File: src/rtl/control_sequencer_pkg.sv
// Shared definitions for the 8-bit computer datapath: opcodes, T-states and
// the control word that the sequencer drives onto every register strobe.
package sap_pkg;

  localparam logic [3:0] OP_NOP = 4'h0;
  localparam logic [3:0] OP_LDA = 4'h1;
  localparam logic [3:0] OP_ADD = 4'h2;
  localparam logic [3:0] OP_SUB = 4'h3;
  localparam logic [3:0] OP_STA = 4'h4;
  localparam logic [3:0] OP_LDI = 4'h5;
  localparam logic [3:0] OP_JMP = 4'h6;
  localparam logic [3:0] OP_JC  = 4'h7;
  localparam logic [3:0] OP_JZ  = 4'h8;
  localparam logic [3:0] OP_OUT = 4'hE;
  localparam logic [3:0] OP_HLT = 4'hF;

  localparam logic [2:0] T0 = 3'd0;
  localparam logic [2:0] T1 = 3'd1;
  localparam logic [2:0] T2 = 3'd2;
  localparam logic [2:0] T3 = 3'd3;
  localparam logic [2:0] T4 = 3'd4;

  typedef struct packed {
    logic hlt;
    logic mi;
    logic ro;
    logic ri;
    logic io;
    logic ii;
    logic ai;
    logic ao;
    logic eo;
    logic su;
    logic bi;
    logic oi;
    logic ce;
    logic co;
    logic j;
    logic fi;
  } ctrl_word_t;

  localparam ctrl_word_t CTRL_IDLE = '0;

  typedef enum logic {
    SEQ_RUN    = 1'b0,
    SEQ_HALTED = 1'b1
  } seq_state_t;

endpackage

File: src/rtl/control_sequencer_if.sv
// Bundle between the control sequencer and the datapath. Strobes are level
// signals valid for the whole cycle; the datapath samples them at the closing edge.
interface control_sequencer_if;
  logic [3:0] opcode;
  logic       flag_c;
  logic       flag_z;
  logic [2:0] step;
  logic       halted;
  logic       hlt;
  logic       mi;
  logic       ro;
  logic       ri;
  logic       io;
  logic       ii;
  logic       ai;
  logic       ao;
  logic       eo;
  logic       su;
  logic       bi;
  logic       oi;
  logic       ce;
  logic       co;
  logic       j;
  logic       fi;

  modport master (
    input  opcode, flag_c, flag_z,
    output step, halted, hlt, mi, ro, ri, io, ii, ai, ao, eo, su, bi, oi,
           ce, co, j, fi
  );

  modport slave (
    output opcode, flag_c, flag_z,
    input  step, halted, hlt, mi, ro, ri, io, ii, ai, ao, eo, su, bi, oi,
           ce, co, j, fi
  );
endinterface

File: src/rtl/control_sequencer_rom.sv
// Combinational microcode: maps (step, opcode, flags) to a control word and a
// 'last' bit marking the final active step of the instruction.
module control_rom
  import sap_pkg::*;
(
  input  logic [2:0] step_i,
  input  logic [3:0] opcode_i,
  input  logic       flag_c_i,
  input  logic       flag_z_i,
  output ctrl_word_t ctrl_o,
  output logic       last_o
);

  always_comb begin
    ctrl_o = CTRL_IDLE;
    last_o = 1'b0;
    case (step_i)
      T0: begin
        ctrl_o.co = 1'b1;
        ctrl_o.mi = 1'b1;
      end
      T1: begin
        ctrl_o.ro = 1'b1;
        ctrl_o.ii = 1'b1;
        ctrl_o.ce = 1'b1;
        last_o    = (opcode_i inside {OP_NOP, [4'h9:4'hD]});
      end
      T2: begin
        case (opcode_i)
          OP_LDA, OP_ADD, OP_SUB, OP_STA: begin
            ctrl_o.io = 1'b1;
            ctrl_o.mi = 1'b1;
          end
          OP_LDI: begin
            ctrl_o.io = 1'b1;
            ctrl_o.ai = 1'b1;
            last_o    = 1'b1;
          end
          OP_JMP: begin
            ctrl_o.io = 1'b1;
            ctrl_o.j  = 1'b1;
            last_o    = 1'b1;
          end
          OP_JC: begin
            ctrl_o.io = 1'b1;
            ctrl_o.j  = flag_c_i;
            last_o    = 1'b1;
          end
          OP_JZ: begin
            ctrl_o.io = 1'b1;
            ctrl_o.j  = flag_z_i;
            last_o    = 1'b1;
          end
          OP_OUT: begin
            ctrl_o.ao = 1'b1;
            ctrl_o.oi = 1'b1;
            last_o    = 1'b1;
          end
          // HLT never ends: the top level freezes the step counter instead.
          OP_HLT:  ctrl_o.hlt = 1'b1;
          default: last_o     = 1'b1;
        endcase
      end
      T3: begin
        case (opcode_i)
          OP_LDA: begin
            ctrl_o.ro = 1'b1;
            ctrl_o.ai = 1'b1;
            last_o    = 1'b1;
          end
          OP_ADD, OP_SUB: begin
            ctrl_o.ro = 1'b1;
            ctrl_o.bi = 1'b1;
            ctrl_o.su = (opcode_i == OP_SUB);
          end
          OP_STA: begin
            ctrl_o.ao = 1'b1;
            ctrl_o.ri = 1'b1;
            last_o    = 1'b1;
          end
          default: last_o = 1'b1;
        endcase
      end
      T4: begin
        if (opcode_i == OP_ADD || opcode_i == OP_SUB) begin
          ctrl_o.eo = 1'b1;
          ctrl_o.ai = 1'b1;
          ctrl_o.fi = 1'b1;
          ctrl_o.su = (opcode_i == OP_SUB);
        end
        last_o = 1'b1;
      end
      // Unreachable steps fall straight back to T0.
      default: last_o = 1'b1;
    endcase
  end

endmodule

File: src/rtl/control_sequencer.sv
// Microcoded control unit: T-state counter, sticky halt, and reset/halt gating
// of the control word produced by control_rom.
module control_sequencer
  import sap_pkg::*;
(
  input  logic                clk,
  input  logic                rst,
  control_sequencer_if.master bus
);

  seq_state_t state_q, state_d;
  logic [2:0] step_q, step_d;
  ctrl_word_t rom_ctrl;
  ctrl_word_t ctrl;
  logic       rom_last;

  control_rom u_rom (
    .step_i   (step_q),
    .opcode_i (bus.opcode),
    .flag_c_i (bus.flag_c),
    .flag_z_i (bus.flag_z),
    .ctrl_o   (rom_ctrl),
    .last_o   (rom_last)
  );

  always_ff @(posedge clk) begin
    if (rst) begin
      state_q <= SEQ_RUN;
      step_q  <= T0;
    end else begin
      state_q <= state_d;
      step_q  <= step_d;
    end
  end

  always_comb begin
    state_d = state_q;
    step_d  = step_q;
    ctrl    = rom_ctrl;
    case (state_q)
      SEQ_RUN: begin
        if (rom_ctrl.hlt)  state_d = SEQ_HALTED;
        else if (rom_last) step_d  = T0;
        else               step_d  = step_q + 3'd1;
      end
      SEQ_HALTED: begin
        ctrl     = CTRL_IDLE;
        ctrl.hlt = 1'b1;
      end
      default: state_d = SEQ_RUN;
    endcase
    // Reset suppresses every strobe in the same cycle, not just the next one.
    if (rst) ctrl = CTRL_IDLE;
  end

  assign bus.step   = step_q;
  assign bus.halted = (state_q == SEQ_HALTED);
  assign bus.hlt    = ctrl.hlt;
  assign bus.mi     = ctrl.mi;
  assign bus.ro     = ctrl.ro;
  assign bus.ri     = ctrl.ri;
  assign bus.io     = ctrl.io;
  assign bus.ii     = ctrl.ii;
  assign bus.ai     = ctrl.ai;
  assign bus.ao     = ctrl.ao;
  assign bus.eo     = ctrl.eo;
  assign bus.su     = ctrl.su;
  assign bus.bi     = ctrl.bi;
  assign bus.oi     = ctrl.oi;
  assign bus.ce     = ctrl.ce;
  assign bus.co     = ctrl.co;
  assign bus.j      = ctrl.j;
  assign bus.fi     = ctrl.fi;

endmodule

File: src/flat_wrapper.sv
// flat-port wrapper written by rule: the top's interface ports become plain ports
module control_sequencer_flat import sap_pkg::*;
  (clk, rst, bus_opcode, bus_flag_c, bus_flag_z, bus_step, bus_halted, bus_hlt, bus_mi, bus_ro, bus_ri, bus_io, bus_ii, bus_ai, bus_ao, bus_eo, bus_su, bus_bi, bus_oi, bus_ce, bus_co, bus_j, bus_fi);
  control_sequencer_if bus_i ();
  input  logic clk;
  input  logic rst;
  input wire logic [$bits(bus_i.opcode)-1:0] bus_opcode;
  input wire logic [$bits(bus_i.flag_c)-1:0] bus_flag_c;
  input wire logic [$bits(bus_i.flag_z)-1:0] bus_flag_z;
  output wire logic [$bits(bus_i.step)-1:0] bus_step;
  output wire logic [$bits(bus_i.halted)-1:0] bus_halted;
  output wire logic [$bits(bus_i.hlt)-1:0] bus_hlt;
  output wire logic [$bits(bus_i.mi)-1:0] bus_mi;
  output wire logic [$bits(bus_i.ro)-1:0] bus_ro;
  output wire logic [$bits(bus_i.ri)-1:0] bus_ri;
  output wire logic [$bits(bus_i.io)-1:0] bus_io;
  output wire logic [$bits(bus_i.ii)-1:0] bus_ii;
  output wire logic [$bits(bus_i.ai)-1:0] bus_ai;
  output wire logic [$bits(bus_i.ao)-1:0] bus_ao;
  output wire logic [$bits(bus_i.eo)-1:0] bus_eo;
  output wire logic [$bits(bus_i.su)-1:0] bus_su;
  output wire logic [$bits(bus_i.bi)-1:0] bus_bi;
  output wire logic [$bits(bus_i.oi)-1:0] bus_oi;
  output wire logic [$bits(bus_i.ce)-1:0] bus_ce;
  output wire logic [$bits(bus_i.co)-1:0] bus_co;
  output wire logic [$bits(bus_i.j)-1:0] bus_j;
  output wire logic [$bits(bus_i.fi)-1:0] bus_fi;
  assign bus_i.opcode = bus_opcode;
  assign bus_i.flag_c = bus_flag_c;
  assign bus_i.flag_z = bus_flag_z;
  assign bus_step = bus_i.step;
  assign bus_halted = bus_i.halted;
  assign bus_hlt = bus_i.hlt;
  assign bus_mi = bus_i.mi;
  assign bus_ro = bus_i.ro;
  assign bus_ri = bus_i.ri;
  assign bus_io = bus_i.io;
  assign bus_ii = bus_i.ii;
  assign bus_ai = bus_i.ai;
  assign bus_ao = bus_i.ao;
  assign bus_eo = bus_i.eo;
  assign bus_su = bus_i.su;
  assign bus_bi = bus_i.bi;
  assign bus_oi = bus_i.oi;
  assign bus_ce = bus_i.ce;
  assign bus_co = bus_i.co;
  assign bus_j = bus_i.j;
  assign bus_fi = bus_i.fi;
  control_sequencer u_core (.clk(clk), .rst(rst), .bus(bus_i));
endmodule
File: config.mk
export PLATFORM = asap7
export DESIGN_NAME = control_sequencer_flat
export DESIGN_NICKNAME = d
export VERILOG_FILES = /design/src/rtl/control_sequencer_pkg.sv /design/src/rtl/control_sequencer_if.sv /design/src/rtl/control_sequencer_rom.sv /design/src/rtl/control_sequencer.sv /design/src/flat_wrapper.sv
export SDC_FILE = /design/constraint.sdc
export NUM_CORES = 1
export LEC_CHECK = 0
export ABC_AREA = 0
export BUFFER_PORTS_ARGS = -buffer_cell BUFx2_ASAP7_75t_R
export CAP_MARGIN = 30
export CORE_MARGIN = 2.5
export CORE_UTILIZATION = 45
export CORNER = WC
export CTS_CLUSTER_DIAMETER = 50
export DETAILED_ROUTE_END_ITERATION = 10
export PLACE_DENSITY = 0.81
export SETUP_SLACK_MARGIN = 40.0
export SLEW_MARGIN = 10
export SYNTH_ARGS = -nofsm -noshare
export SYNTH_HDL_FRONTEND = slang
export SYNTH_HIERARCHICAL = 1
export SYNTH_MINIMUM_KEEP_SIZE = 0
export SYNTH_SLANG_ARGS = --single-unit
File: constraint.sdc
# times in ps, capacitances in fF
create_clock -name clk -period 730 [get_ports clk]
set_clock_uncertainty 20 [all_clocks]
set_input_delay 36.5 -clock clk [delete_from_list [all_inputs] [get_ports clk]]
set_output_delay 36.5 -clock clk [all_outputs]
set_load 2 [all_outputs]
Word level (Yosys, flattened, before mapping)
Cells that the tools add are included.
{"block": "totals", "inputBits": 8, "out_inout_bits": 20, "wordCells": 67, "reg_bits": 4}
{"block": "classes", "magnitude_cmp": 2, "n_mux": 35, "bitwise": 2, "add_sub_neg": 1, "n_reduce_logical": 11, "n_eq_ne": 14}
{"operator": "two-way mux 16 bit", "count": 2}
{"operator": "two-way mux 1 bit", "count": 23}
{"operator": "== test 4 x 3 -> 1 bit (second input constant)", "count": 4}
{"operator": "== test 4 bit (second input constant)", "count": 3}
{"operator": "== test 4 x 2 -> 1 bit (second input constant)", "count": 2}
{"operator": "case mux 1 bit (2 select lines)", "count": 4}
{"operator": "OR reduction 8 bit", "count": 1}
{"operator": "== test 3 x 2 -> 1 bit (second input constant)", "count": 2}
{"operator": "case mux 1 bit (3 select lines)", "count": 2}
{"operator": "OR reduction 5 bit", "count": 1}
{"operator": "== test 4 x 1 -> 1 bit (second input constant)", "count": 1}
{"operator": "greater-or-equal comparator 4 bit (second input constant)", "count": 1}
{"operator": "<= comparator 4 bit (second input constant)", "count": 1}
{"operator": "logical NOT 4 bit", "count": 1}
{"operator": "two-way mux 2 bit", "count": 2}
{"operator": "case mux 1 bit (4 select lines)", "count": 1}
{"operator": "OR reduction 4 bit", "count": 1}
{"operator": "adder 3 x 1 -> 3 bit (second input constant)", "count": 1}
{"operator": "== test 3 x 1 -> 1 bit (second input constant)", "count": 1}
{"operator": "== test 3 bit (second input constant)", "count": 1}
{"operator": "logical NOT 3 bit", "count": 1}
{"operator": "two-way mux 3 bit", "count": 1}
{"operator": "OR reduction 3 bit", "count": 1}
{"operator": "NOT 1 bit", "count": 2}
{"operator": "other kinds (5)", "count": 5}

Depth between registers and ports, before layout
Gate-level depths: netlist (run 1).
{"block": "logic_depth", "depth_word": 6, "depth_mapped": 8, "depth_no_buf": 8}

Cells and area by module
Netlist (run 1), hierarchy kept.
{"mod": "control_rom", "cells_per_inst": 59, "area_per_inst_um2": 5.497, "seq_area_each_um2": 0.000, "n_inst": 1}
{"mod": "control_sequencer", "cells_per_inst": 43, "area_per_inst_um2": 4.943, "seq_area_each_um2": 1.166, "n_inst": 1}

Worst setup path before layout (run 1)
No wires, ideal clock.
{"block": "synth_path", "path_type": "register to register", "startpoint": "reg u_core.step_q[0], in the netlist u_core/bus.step[0]", "endpoint": "reg u_core.step_q[2], in the netlist u_core/bus.step[2]", "arrival_time_ps": 439.3, "path_slack_ps": 241.9, "required_time_ps": 681.2, "path_stages_with_launch": 9, "setup_ps": 28.8, "path_buffers": 0, "synth_period_minus_slack_ps": 488.1, "path_cell_list": "DFFHQNx1 > INVx2 > INVx1 > AND3x1 > AND4x1 > OR4x1 > INVx1 > AND5x1 > OA31x2"}
{"block": "synth_between", "elab_cells_between_ends": 10, "classes_between": "add/sub (1); eq/ne (3); mux (3); bitwise (1); reduce/logical (2)"}
{"item": "from (decl)", "line": "control_sequencer.sv:12", "source": "logic [2:0] step_q, step_d;"}
{"item": "from (signal assigned)", "line": "control_sequencer.sv:32", "source": "step_q <= step_d;"}
{"item": "== test 3 x 2 -> 1 bit, or another cell as far along", "line": "control_sequencer_rom.sv:17", "source": "case (step_i)"}
{"item": "case mux 1 bit (4 select lines) (*)", "line": "control_sequencer_rom.sv:17"}
{"item": "via u_core.rom_last", "line": "control_sequencer.sv:15", "source": "logic rom_last;"}
{"item": "two-way mux 3 bit (*)", "line": "control_sequencer.sv:43", "source": "else if (rom_last) step_d = T0;"}
Mark *: on every way through the listed nets, which the timed path passes. The rest lies on a longest branch.
A chain may end at the register's enable or synchronous reset.

Worst setup path in the final report (run 1)
{"block": "layout_path", "startpoint": "reg u_core.step_q[1], in the netlist u_core/bus.step[1]", "endpoint": "reg u_core.step_q[2], in the netlist u_core/bus.step[2]"}
The elaborated chain is that of the path after synthesis.

==> out/metrics.yaml, run 1 <==
worstHoldStart: "rst"
worstSetupStartpointType: "register"
clk_pin_slew_worst_paths_ps: 15
holdPathEnd: "u_core/bus.step[1]"
p_seq_frac: 0.183
gp_congestion: 0.479
r2r_end: "u_core/bus.step[2]"
setup_violations: 0
netlist_instances: 102
ys_warn_count: 34
grt_max_degree: 20
hpwl_um: 218
firstDrtPassIters: 3
vias: 994
synth.distinct_cells: 27
cp_cell_sequence: "INVx1 -> INVx1 -> AND3x1 -> OA21x2 -> OR4x1 -> INVx1 -> AND5x1 -> OA31x2"
syn_avg_cell_area_um2: 0.102
synth_compound_area_frac: 0.258
drt-vias-per-instance: 6.37
drt_iter0_markers: 17
max_freq_ghz: 1.89
ant_nets: 0
die_y_um: 9.82
ys_seq_elements: 4
grt_pass1_vias: 859
netlist_area_um2: 10.4
antenna_cells: 0
drc: 0
clkPwrFrac: 0.094
crit_path_end_kind: "register"
slew-limit-headroom: 0.340
synth_comb_area_leader: "simple AND/OR/NAND/NOR gates"
synth_fa_ha_area_frac: 0
critPathMaxFanout: 13
grt_pass1_wl_um: 415
cts_tree: "done"
die-area_um2: 96.4
grtUsageTotal: 0.0326
max-cap-violations: 0
pwr-share-comb: 0.723
fillers: 148
area_growth_pct: 20.4
reg2reg_from: "u_core/bus.step[1]"
clockBufferDepth: 2
cts_resized: 0
finalSetupTns_ps: 0
power_uw: 55.8
final-hold-violation-count: 0
cts_setup_buffers: 0
hold_class: "in2reg"
routedWlPerCell_um: 1.69
p_switching_uw: 25.1
nets: 132
p_int_uw: 30.6
min_period_ps: 529
cts_sinks: 4
clock_latency_ps: 51
die_w_um: 9.82
worst_pin_slew_ps: 211
status: "complete, no violations"
cts_root_buf: "BUFx2"
ctsHtreeMaxLevel: 1
vdd_drop_max_uv: 1990
power.density_nw_per_um2: 4440
rsz0062_at_grt: "false"
hold_path_depth: 3
p_sw_frac: 0.449
r2r_slack_ps: 201
cpMostUsedCell: "INVx1"
num_rows: 17
critPathMaxStageDelay_ps: 94
leakage_uw: 0.169
start_util: 0.479
synth_nets: 110
io_pins: 28
required_ps: 741
portBuffers: 27
synth_xor_xnor_area_share: 0.0154
cp_slowest_cell: "DFFHQNx1"
grt-ovfl-total: 0
rr_worst_depth: 8
numCtsBuffers: 3
ys_seq_area_frac: 0.112
final_max_slew_viol_count: 0
finalCritPeriodShare: 0.725
core_region_area_um2: 21.8
crit_type: "reg2reg"
drive_gt1_frac: 0.475
worstPathArrival_ps: 540
wirelength_um: 263
synth-simple-area-share: 0.429
## worst max path at each step
stage / from / end / slack (ps) / cells after the start
after floorplan: u_core/bus.step[0] / u_core/bus.step[2] / 242 / 8
after global placement: u_core/bus.step[1] / u_core/bus.step[2] / 216 / 8
after detailed placement: u_core/bus.step[1] / u_core/bus.step[2] / 202 / 8
after CTS: u_core/bus.step[1] / u_core/bus.step[2] / 206 / 8
after global routing: u_core/bus.step[1] / u_core/bus.step[2] / 191 / 8
final: u_core/bus.step[1] / u_core/bus.step[2] / 201 / 8
## power by group through the flow
stage	registers (µW)	clock network, µW	logic [µW]
floorplan	9.86	0	34.4
global placement	10.2	0	39.7
detailed placement	10.3	0	40.4
CTS	10.2	5.25	40.6
global route	10.3	5.61	42.3
finish	10.2	5.26	40.4
## cell families after synthesis
family,count (synthesis)
buffers and inverters,27
DFF,4
xor gates and xnor gates,1
AOI/OAI and AO/OA,22
and+or+nand+nor,48
## worst max-delay path: cells and delay by family, from the launching register on
family / cells / cell delay, ps
AO/OA/AOI/OAI: 2 / 72
buffers and inverters: 3 / 151
AND/OR/NAND/NOR: 3 / 172
flip-flops: 1 / 94
## registers in the layout (all words and copies together), names as in the netlist
name	count
u_core/bus.halted	1
u_core/bus.step	3
## metrics by stage
stage	setup slack, ps	utilization	area, µm²	std cells	hold WS [ps]
6_report	201	0.576	12.6	156	8.00
5_1_grt	191	0.576	12.6	156	9.96
4_1_cts	206	0.576	12.6	156	8.76
3_5_place_dp	202	0.563	12.3	152	40.9
3_3_place_gp	216	0.563	12.3	152	41.2
2_1_floorplan	242	-	10.4	102	9.50
## layer usage
layer / vias to the layer above / track usage / routed length [µm]
M7: - / 0 / 0
M6: 0 / 0 / 0
M5: 0 / 0.0166 / 18
M4: 17 / 0.0218 / 39
M3: 74 / 0.0596 / 118
M2: 500 / 0.0620 / 87
M1: 403 / - / -
## area by class of cell
cell class,instances,area (µm²),share of cell area
Inverter,16,0.816,0.0650
Clock buffer,3,0.219,0.0174
Multi-Input combinational cell,71,7.33,0.584
Sequential cell,4,1.17,0.0928
Tap cell,34,0.991,0.0789
Timing Repair Buffer,28,2.04,0.162
## timing repair
item	4_1_cts	5_1_grt
hold buffers	1	0
endpoints found under the hold margin	1	0
endpoints found under the setup margin	0	0
## cell usage in the layout (no fill, tap or decap)
cell type	netlist	layout
OR4x1	2	2
OA211x2	4	4
OA31x2	2	2
INVx3	1	1
DFFHQNx1	4	4
XOR2x2	1	1
AND3x2	1	1
AND4x1	7	7
AO32x1	1	1
AND2x2	3	3
AOI21x1	1	1
AOI211x1	2	2
NOR3x1	1	1
NAND2x1	2	2
NOR2x1	4	4
OR3x1	3	3
AND5x1	2	2
AND3x1	22	22
OA21x2	8	8
OR2x2	1	1
BUFx2	5	31
AO21x1	3	3
INVx2	6	6
AO22x1	1	1
INVx1	9	9
## cells in the mapped netlist, drive strengths merged
cell type | n | area [µm²]
AO32 | 1 | 0.117
XOR2 | 1 | 0.160
OR3 | 3 | 0.262
AND3 | 23 | 2.03
AOI21 | 1 | 0.117
INV | 16 | 0.816
NAND2 | 2 | 0.175
AO21 | 3 | 0.262
AND4 | 7 | 0.714
OR2 | 1 | 0.0875
OA31 | 2 | 0.437
OA211 | 4 | 0.467
AND2 | 3 | 0.262
NOR2 | 4 | 0.350
BUF | 11 | 1.12
DFFHQN | 4 | 1.17
NOR3 | 1 | 0.160
AND5 | 2 | 0.233
OA21 | 8 | 0.816
AO22 | 1 | 0.131
AOI211 | 2 | 0.350
OR4 | 2 | 0.204
Power figures use the tool's default switching activity.
==> run 2, diff against run 1 <==
--- a/config.mk
+++ b/config.mk
@@ -5,7 +5,7 @@
 export SDC_FILE = /design/constraint.sdc
 export NUM_CORES = 1
 export LEC_CHECK = 0
-export ABC_AREA = 0
+export ABC_AREA = 1
 export BUFFER_PORTS_ARGS = -buffer_cell BUFx2_ASAP7_75t_R
 export CAP_MARGIN = 30
 export CORE_MARGIN = 2.5
@@ -13,7 +13,7 @@
 export CORNER = WC
 export CTS_CLUSTER_DIAMETER = 50
 export DETAILED_ROUTE_END_ITERATION = 10
-export PLACE_DENSITY = 0.81
+export PLACE_DENSITY = 0.83
 export SETUP_SLACK_MARGIN = 40.0
 export SLEW_MARGIN = 10
 export SYNTH_ARGS = -nofsm -noshare
==> constraint.sdc (replaced) <==
# times in ps, capacitances in fF
create_clock -name clk -period 456 [get_ports clk]
set_clock_uncertainty 20 [all_clocks]
set_input_delay 22.8 -clock clk [delete_from_list [all_inputs] [get_ports clk]]
set_output_delay 22.8 -clock clk [all_outputs]
set_load 2 [all_outputs]
==> out/metrics.yaml, run 2 <==
status: "complete, no violations"
io_pins: 28  # unchanged
r2r_end: "u_core/bus.step[2]"
grt_max_degree: 18  # -10%
hold_path_depth: 3  # unchanged
clockBufferDepth: 2  # unchanged
worstSetupStartpointType: "register"
cpMostUsedCell: "NOR2x2"
p_switching_uw: 47.2  # +88%
syn_avg_cell_area_um2: 0.105  # +2.4%
num_rows: 17  # unchanged
seq_area_um2: 1.17  # unchanged
drt_iter0_markers: 14  # -3
required_ps: 413  # -328 ps
final-hold-violation-count: 0  # unchanged
start_util: 0.497  # +0.0185
hold_class: "in2reg"
r2r_slack_ps: 44  # -156 ps
finalCritPeriodShare: 0.924
ys_seq_elements: 4  # unchanged
ant_nets: 0  # unchanged
core_region_area_um2: 22.6  # +3.4%
final-instance-count-excl-fill: 185  # +19%
yosysTopAreaCell: "AND3x1"
dp_cells: 162  # +6.6%
routedWlPerCell_um: 1.59  # -5.4%
die_w_um: 9.99  # +1.8%
grtUsageTotal: 0.0357  # +0.00314
cp_cell_sequence: "INVx2 -> NOR2x2 -> NAND2x2 -> BUFx6f -> NOR2x2 -> OR2x6 -> AND3x1 -> BUFx3"
highest_layer: "M5"
layout_setup_ws_ps: 34.7  # -166 ps
leakage_uw: 0.231  # +37%
clkPwrFrac: 0.089  # -0.005
power.density_nw_per_um2: 6290  # +42%
largest_reg_flops: 3  # unchanged
die-area_um2: 99.8  # +3.6%
cp_num_cells: 8  # unchanged
worstHoldStart: "rst"
p_int_uw: 51.9  # +70%
async_flop_share: 0  # unchanged
max-cap-violations: 0  # unchanged
worst_pin_slew_ps: 204  # -7.39 ps
rr_worst_depth: 12  # +4
netlist_area_um2: 11.2  # +7.4%
pwr-share-comb: 0.770  # +0.047
final_common_cell: "BUFx2"
wl_m2_um: 104  # +20%
ys_warn_count: 34  # unchanged
finalSetupTns_ps: 0  # unchanged
numCtsBuffers: 3  # unchanged
max_freq_ghz: 2.37
grt_pass1_wl_um: 468  # +13%
ctsHtreeMaxLevel: 1  # unchanged
crit_type: "reg2out"
rsz0062_at_grt: "true"
nets: 161  # +22%
netlist_instances: 107  # +4.9%
vdd_drop_max_uv: 2870  # +44%
multi_input_area_um2: 8.54  # +17%
critPathMaxStageDelay_ps: 85  # -9 ps
cts_root_buf: "BUFx2"
cp_slowest_cell: "DFFHQNx1"
crit_path_end_kind: "output pin"
ys.flop_type: "DFFHQNx1"
most-common-layout-cells: "38 x BUFx2, 18 x AND3x1, 11 x INVx2, 11 x NOR2x1, 10 x BUFx3"
dp_slack_ps: 27.2  # -175 ps
gp_congestion: 0.464  # -3.3%
firstDrtPassIters: 2  # -1
critPathMaxFanout: 4  # -9
ys_top_cells_by_count: "18 x AND3x1, 13 x INVx1, 11 x NOR2x1, 8 x NAND2x1, 8 x NOR2x2"
drc: 0  # unchanged
die_y_um: 9.99  # +1.8%
synth_top_area_frac: 0.140  # -0.0439
fillers: 125  # -16%
path_buf_inv: 3  # unchanged
synthTopCellsByArea: "AND3x1 14%, DFFHQNx1 10%, NOR2x2 10%"
slew-limit-headroom: 0.363  # +0.0231
hpwl_um: 235  # +7.7%
antenna_cells: 0  # unchanged
min_period_ps: 421
yosysMostFrequentCell: "AND3x1"
vias: 1014  # +2.0%
setup_violations: 0  # unchanged
cts_sinks: 4  # unchanged
drt-vias-per-instance: 5.48  # -14%
grt-ovfl-total: 0  # unchanged
area_growth_pct: 40.8
p_sw_frac: 0.475  # +0.0258
worstPathArrival_ps: 379  # -162 ps
grt_pass1_vias: 1031  # +20%
synth_nets: 115  # +4.5%
reg2reg_from: "u_core/bus.step[2]"
clk_pin_slew_worst_paths_ps: 17  # +3 ps
p_seq_frac: 0.142  # -0.041
final_max_slew_viol_count: 0  # unchanged
wl_m3_um: 145  # +23%
cp_top_family: "simple AND/OR/NAND/NOR gates"
wl_m4_um: 34  # -13%
drive_gt1_frac: 0.556  # +0.0809
ys_seq_area_frac: 0.104  # -0.00770
holdPathEnd: "u_core/bus.halted"
clock_latency_ps: 52  # +2 ps
cts_tree: "done"
portBuffers: 27  # unchanged
wirelength_um: 295  # +12%
synth.distinct_cells: 25  # -7.4%
-- run 2: routing by layer --
metal / track usage / up-vias
M7: 0 / -
M6: 0 / 0
M5: 0.0127 / 0
M4: 0.0199 / 13
M3: 0.0725 / 61
M2: 0.0677 / 513
M1: - / 427
-- run 2: cell type report --
cell class,instances,area share
inverter,20,0.0729
clock buffer,3,0.0139
multi-input combinational,77,0.541
timing repair buffer,47,0.235
sequential,4,0.0739
tap,34,0.0628
-- run 2: metrics by stage --
stage / cell area (µm²) / power, µW / utilization / hold slack, ps
after detailed placement: 13.6 / 71.9 / 0.604 / 44.5
after global placement: 13.6 / 70.6 / 0.604 / 40.4
after floorplan: 11.3 / 64.4 / - / -4.20
final: 15.8 / 99.3 / 0.700 / 11.2
after global routing: 15.8 / 103 / 0.700 / 11.3
after CTS: 15.5 / 96.3 / 0.688 / 10.3
-- run 2: how the worst max path moves through the flow --
| stage | startpoint | endpoint | slack (ps) |
|---|---|---|---|
| after CTS | u_core/bus.step[2] | bus_ao | 42 |
| after global placement | u_core/bus.step[0] | u_core/bus.step[2] | 35 |
| final | u_core/bus.step[2] | bus_ao | 35 |
| after floorplan | u_core/bus.step[0] | u_core/bus.step[2] | 41 |
| after detailed placement | u_core/bus.step[0] | u_core/bus.step[2] | 27 |
| after global routing | u_core/bus.step[2] | bus_ao | 23 |
-- run 2: kinds of logic after synthesis --
| group | Yosys count | share of synthesized area |
|---|---|---|
| AND/OR/NAND/NOR | 59 | 0.558 |
| AO/OA/AOI/OAI | 18 | 0.192 |
| buffers and inverters | 26 | 0.146 |
| flip-flops | 4 | 0.104 |
-- run 2: worst reg2reg max path, stage delays in order (launching register included) --
cell	delay [ps]
DFFHQNx1	85
INVx2	34
NOR2x2	30
NAND2x2	33
BUFx3	34
NOR2x1	15
AOI21x1	21
NAND2x1	18
INVx2	16
OAI21x1	26
NAND2x1	24
OAI21x1	18
NOR2x1	19
-- run 2: power groups by stage --
stage / Combinational (µW) / Sequential [µW] / Clock, µW
5_1_grt: 80.0 / 14.2 / 9.26
3_3_place_gp: 55.3 / 15.3 / 0
6_report: 76.4 / 14.1 / 8.80
3_5_place_dp: 56.6 / 15.4 / 0
2_1_floorplan: 49.3 / 15.1 / 0
4_1_cts: 73.4 / 14.1 / 8.83
-- run 2: timing repair --
item / in CTS / in global routing
pin swaps: 2 / 6
hold buffers: 1 / 0
gates cloned: 0 / 0
endpoints found under the hold margin: 2 / 0
endpoints found under the setup margin: 9 / 11
setup buffers: 17 / 2
gates resized for setup: 7 / 8
==> run 3, diff against run 2 <==
--- a/config.mk
+++ b/config.mk
@@ -5,7 +5,6 @@
 export SDC_FILE = /design/constraint.sdc
 export NUM_CORES = 1
 export LEC_CHECK = 0
-export ABC_AREA = 1
 export BUFFER_PORTS_ARGS = -buffer_cell BUFx2_ASAP7_75t_R
 export CAP_MARGIN = 30
 export CORE_MARGIN = 2.5
@@ -13,7 +12,7 @@
 export CORNER = WC
 export CTS_CLUSTER_DIAMETER = 50
 export DETAILED_ROUTE_END_ITERATION = 10
-export PLACE_DENSITY = 0.83
+export PLACE_DENSITY = 0.84
 export SETUP_SLACK_MARGIN = 40.0
 export SLEW_MARGIN = 10
 export SYNTH_ARGS = -nofsm -noshare
==> out/metrics.yaml, run 3 (synthesis gave the netlist of run 1 again) <==
firstDrtPassIters: 2  # unchanged
required_ps: 469  # +55 ps
wirelength_um: 288  # -2.4%
final-hold-violation-count: 0  # unchanged
start_util: 0.479  # -0.0185
setup_violations: 0  # unchanged
worstPathArrival_ps: 454  # +75 ps
grtUsageTotal: 0.0347  # -0.000948
p_int_uw: 66.9  # +29%
num_rows: 17  # unchanged
vdd_drop_max_uv: 3600  # +25%
vias: 1050  # +3.6%
wl_m3_um: 146  # +0.69%
p_switching_uw: 47.2  # about the same
final_max_slew_viol_count: 0  # unchanged
max-cap-violations: 0  # unchanged
drive_gt1_frac: 0.583  # +0.0264
crit_type: "reg2reg"
hold_path_depth: 4  # +1
cts_sinks: 4  # unchanged
crit_path_end_kind: "register"
drt_iter0_markers: 27  # +13
final_common_cell: "BUFx2"
area_growth_pct: 36.9
dp_slack_ps: 8.73  # -18.4 ps
die_w_um: 9.82  # -1.8%
critPathMaxFanout: 5  # +1
routedWlPerCell_um: 1.66  # +4.4%
min_period_ps: 441  # +19.9 ps
cts_root_buf: "BUFx2"
finalCritPeriodShare: 0.967  # +0.0436
grt-ovfl-total: 0  # unchanged
die-area_um2: 96.4  # -3.5%
drc: 0  # unchanged
clock_latency_ps: 50  # -2 ps
die_y_um: 9.82  # -1.8%
worst_pin_slew_ps: 91.9  # -112 ps
wl_m4_um: 33  # -2.9%
grt_max_degree: 20  # +2
numCtsBuffers: 3  # unchanged
grt_pass1_wl_um: 439  # -6.2%
status: "complete, no violations"
worstSetupStartpointType: "register"
io_pins: 28  # unchanged
leakage_uw: 0.213  # -8.0%
hpwl_um: 230  # -2.0%
layout_setup_ws_ps: 14.8  # -19.9 ps
cts_tree: "done"
hold_class: "in2reg"
nets: 149  # -7.5%
portBuffers: 27  # unchanged
ctsHtreeMaxLevel: 1  # unchanged
gp_congestion: 0.507  # +9.3%
rr_worst_depth: 8  # -4
grt_pass1_vias: 973  # -5.6%
power.density_nw_per_um2: 8000  # +27%
clkPwrFrac: 0.072  # -0.017
p_sw_frac: 0.413  # -0.0623
clockBufferDepth: 2  # unchanged
drt-vias-per-instance: 6.07  # +11%
pwr-share-comb: 0.796  # +0.026
slew-limit-headroom: 0.713  # +0.350
rsz0062_at_grt: "true"
most-common-layout-cells: "38 x BUFx2, 20 x AND3x1, 8 x OA21x2"
max_freq_ghz: 2.27  # -4.5%
wl_m2_um: 92  # -12%
p_seq_frac: 0.131  # -0.011
core_region_area_um2: 21.8  # -3.3%
clk_pin_slew_worst_paths_ps: 14  # -3 ps
ant_nets: 0  # unchanged
final_util: 0.655  # -0.0450
largest_reg_flops: 3  # unchanged
antenna_cells: 0  # unchanged
==> run 3: path summary, 6_finish.rpt <==
check	startpoint	slack, ps	to
setup / recovery	u_core/bus.step[1]	15	u_core/bus.step[2]
hold reg to reg	u_core/bus.halted	118	u_core/bus.halted
setup reg to reg	u_core/bus.step[1]	15	u_core/bus.step[2]
hold / removal	rst	18	u_core/bus.step[1]
==> run 3: area by class of cell <==
| type | count | area (µm²) |
|---|---|---|
| clock buffer | 3 | 0.219 |
| fill | 123 | 7.52 |
| inverter | 16 | 0.889 |
| multi-input combinational | 71 | 7.42 |
| sequential | 4 | 1.17 |
| tap | 34 | 0.991 |
| timing repair buffer | 45 | 3.60 |
==> run 3: layer usage <==
metal | GRT usage | vias to the layer above
M7 | 0 | -
M5 | 0.0162 | 2
M1 | - | 437
M6 | 0 | 0
M4 | 0.0206 | 19
M2 | 0.0595 | 519
M3 | 0.0726 | 73
==> run 3: worst max-delay path, stage by stage (launching register included) <==
cell	delay (ps)
DFFHQNx1	83
INVx2	27
BUFx2	34
AND3x2	33
AND4x1	27
OR4x1	64
INVx1	26
AND5x1	66
OA31x2	42
==> run 3: power by group through the flow <==
stage | Sequential, µW | Combinational [µW] | Clock, µW
floorplan | 16.2 | 57.8 | 0
global placement | 15.1 | 71.7 | 0
detailed placement | 15.2 | 72.7 | 0
CTS | 15.1 | 79.2 | 8.38
global route | 15.1 | 94.0 | 9.00
finish | 15.0 | 91.0 | 8.27
==> run 3: metrics by stage <==
stage / hold slack (ps) / instance area [µm²] / power [µW] / setup TNS, ps / cells
finish: 18.0 / 14.3 / 114 / 0 / 173
global placement: 25.4 / 12.9 / 86.9 / 0 / 160
global route: 17.6 / 14.3 / 118 / 0 / 173
detailed placement: 26.5 / 12.9 / 87.9 / 0 / 160
floorplan: -4.20 / 10.6 / 74.0 / -0.765 / 102
CTS: 16.8 / 13.6 / 103 / 0 / 168
==> run 3: repair_timing <==
action,in CTS,in global routing
resized for setup,6,11
hold endpoints to repair,1,0
pin swaps,0,3
hold buffers,2,0
endpoints found under the setup margin,6,9
setup buffers,3,5
gates cloned,0,0
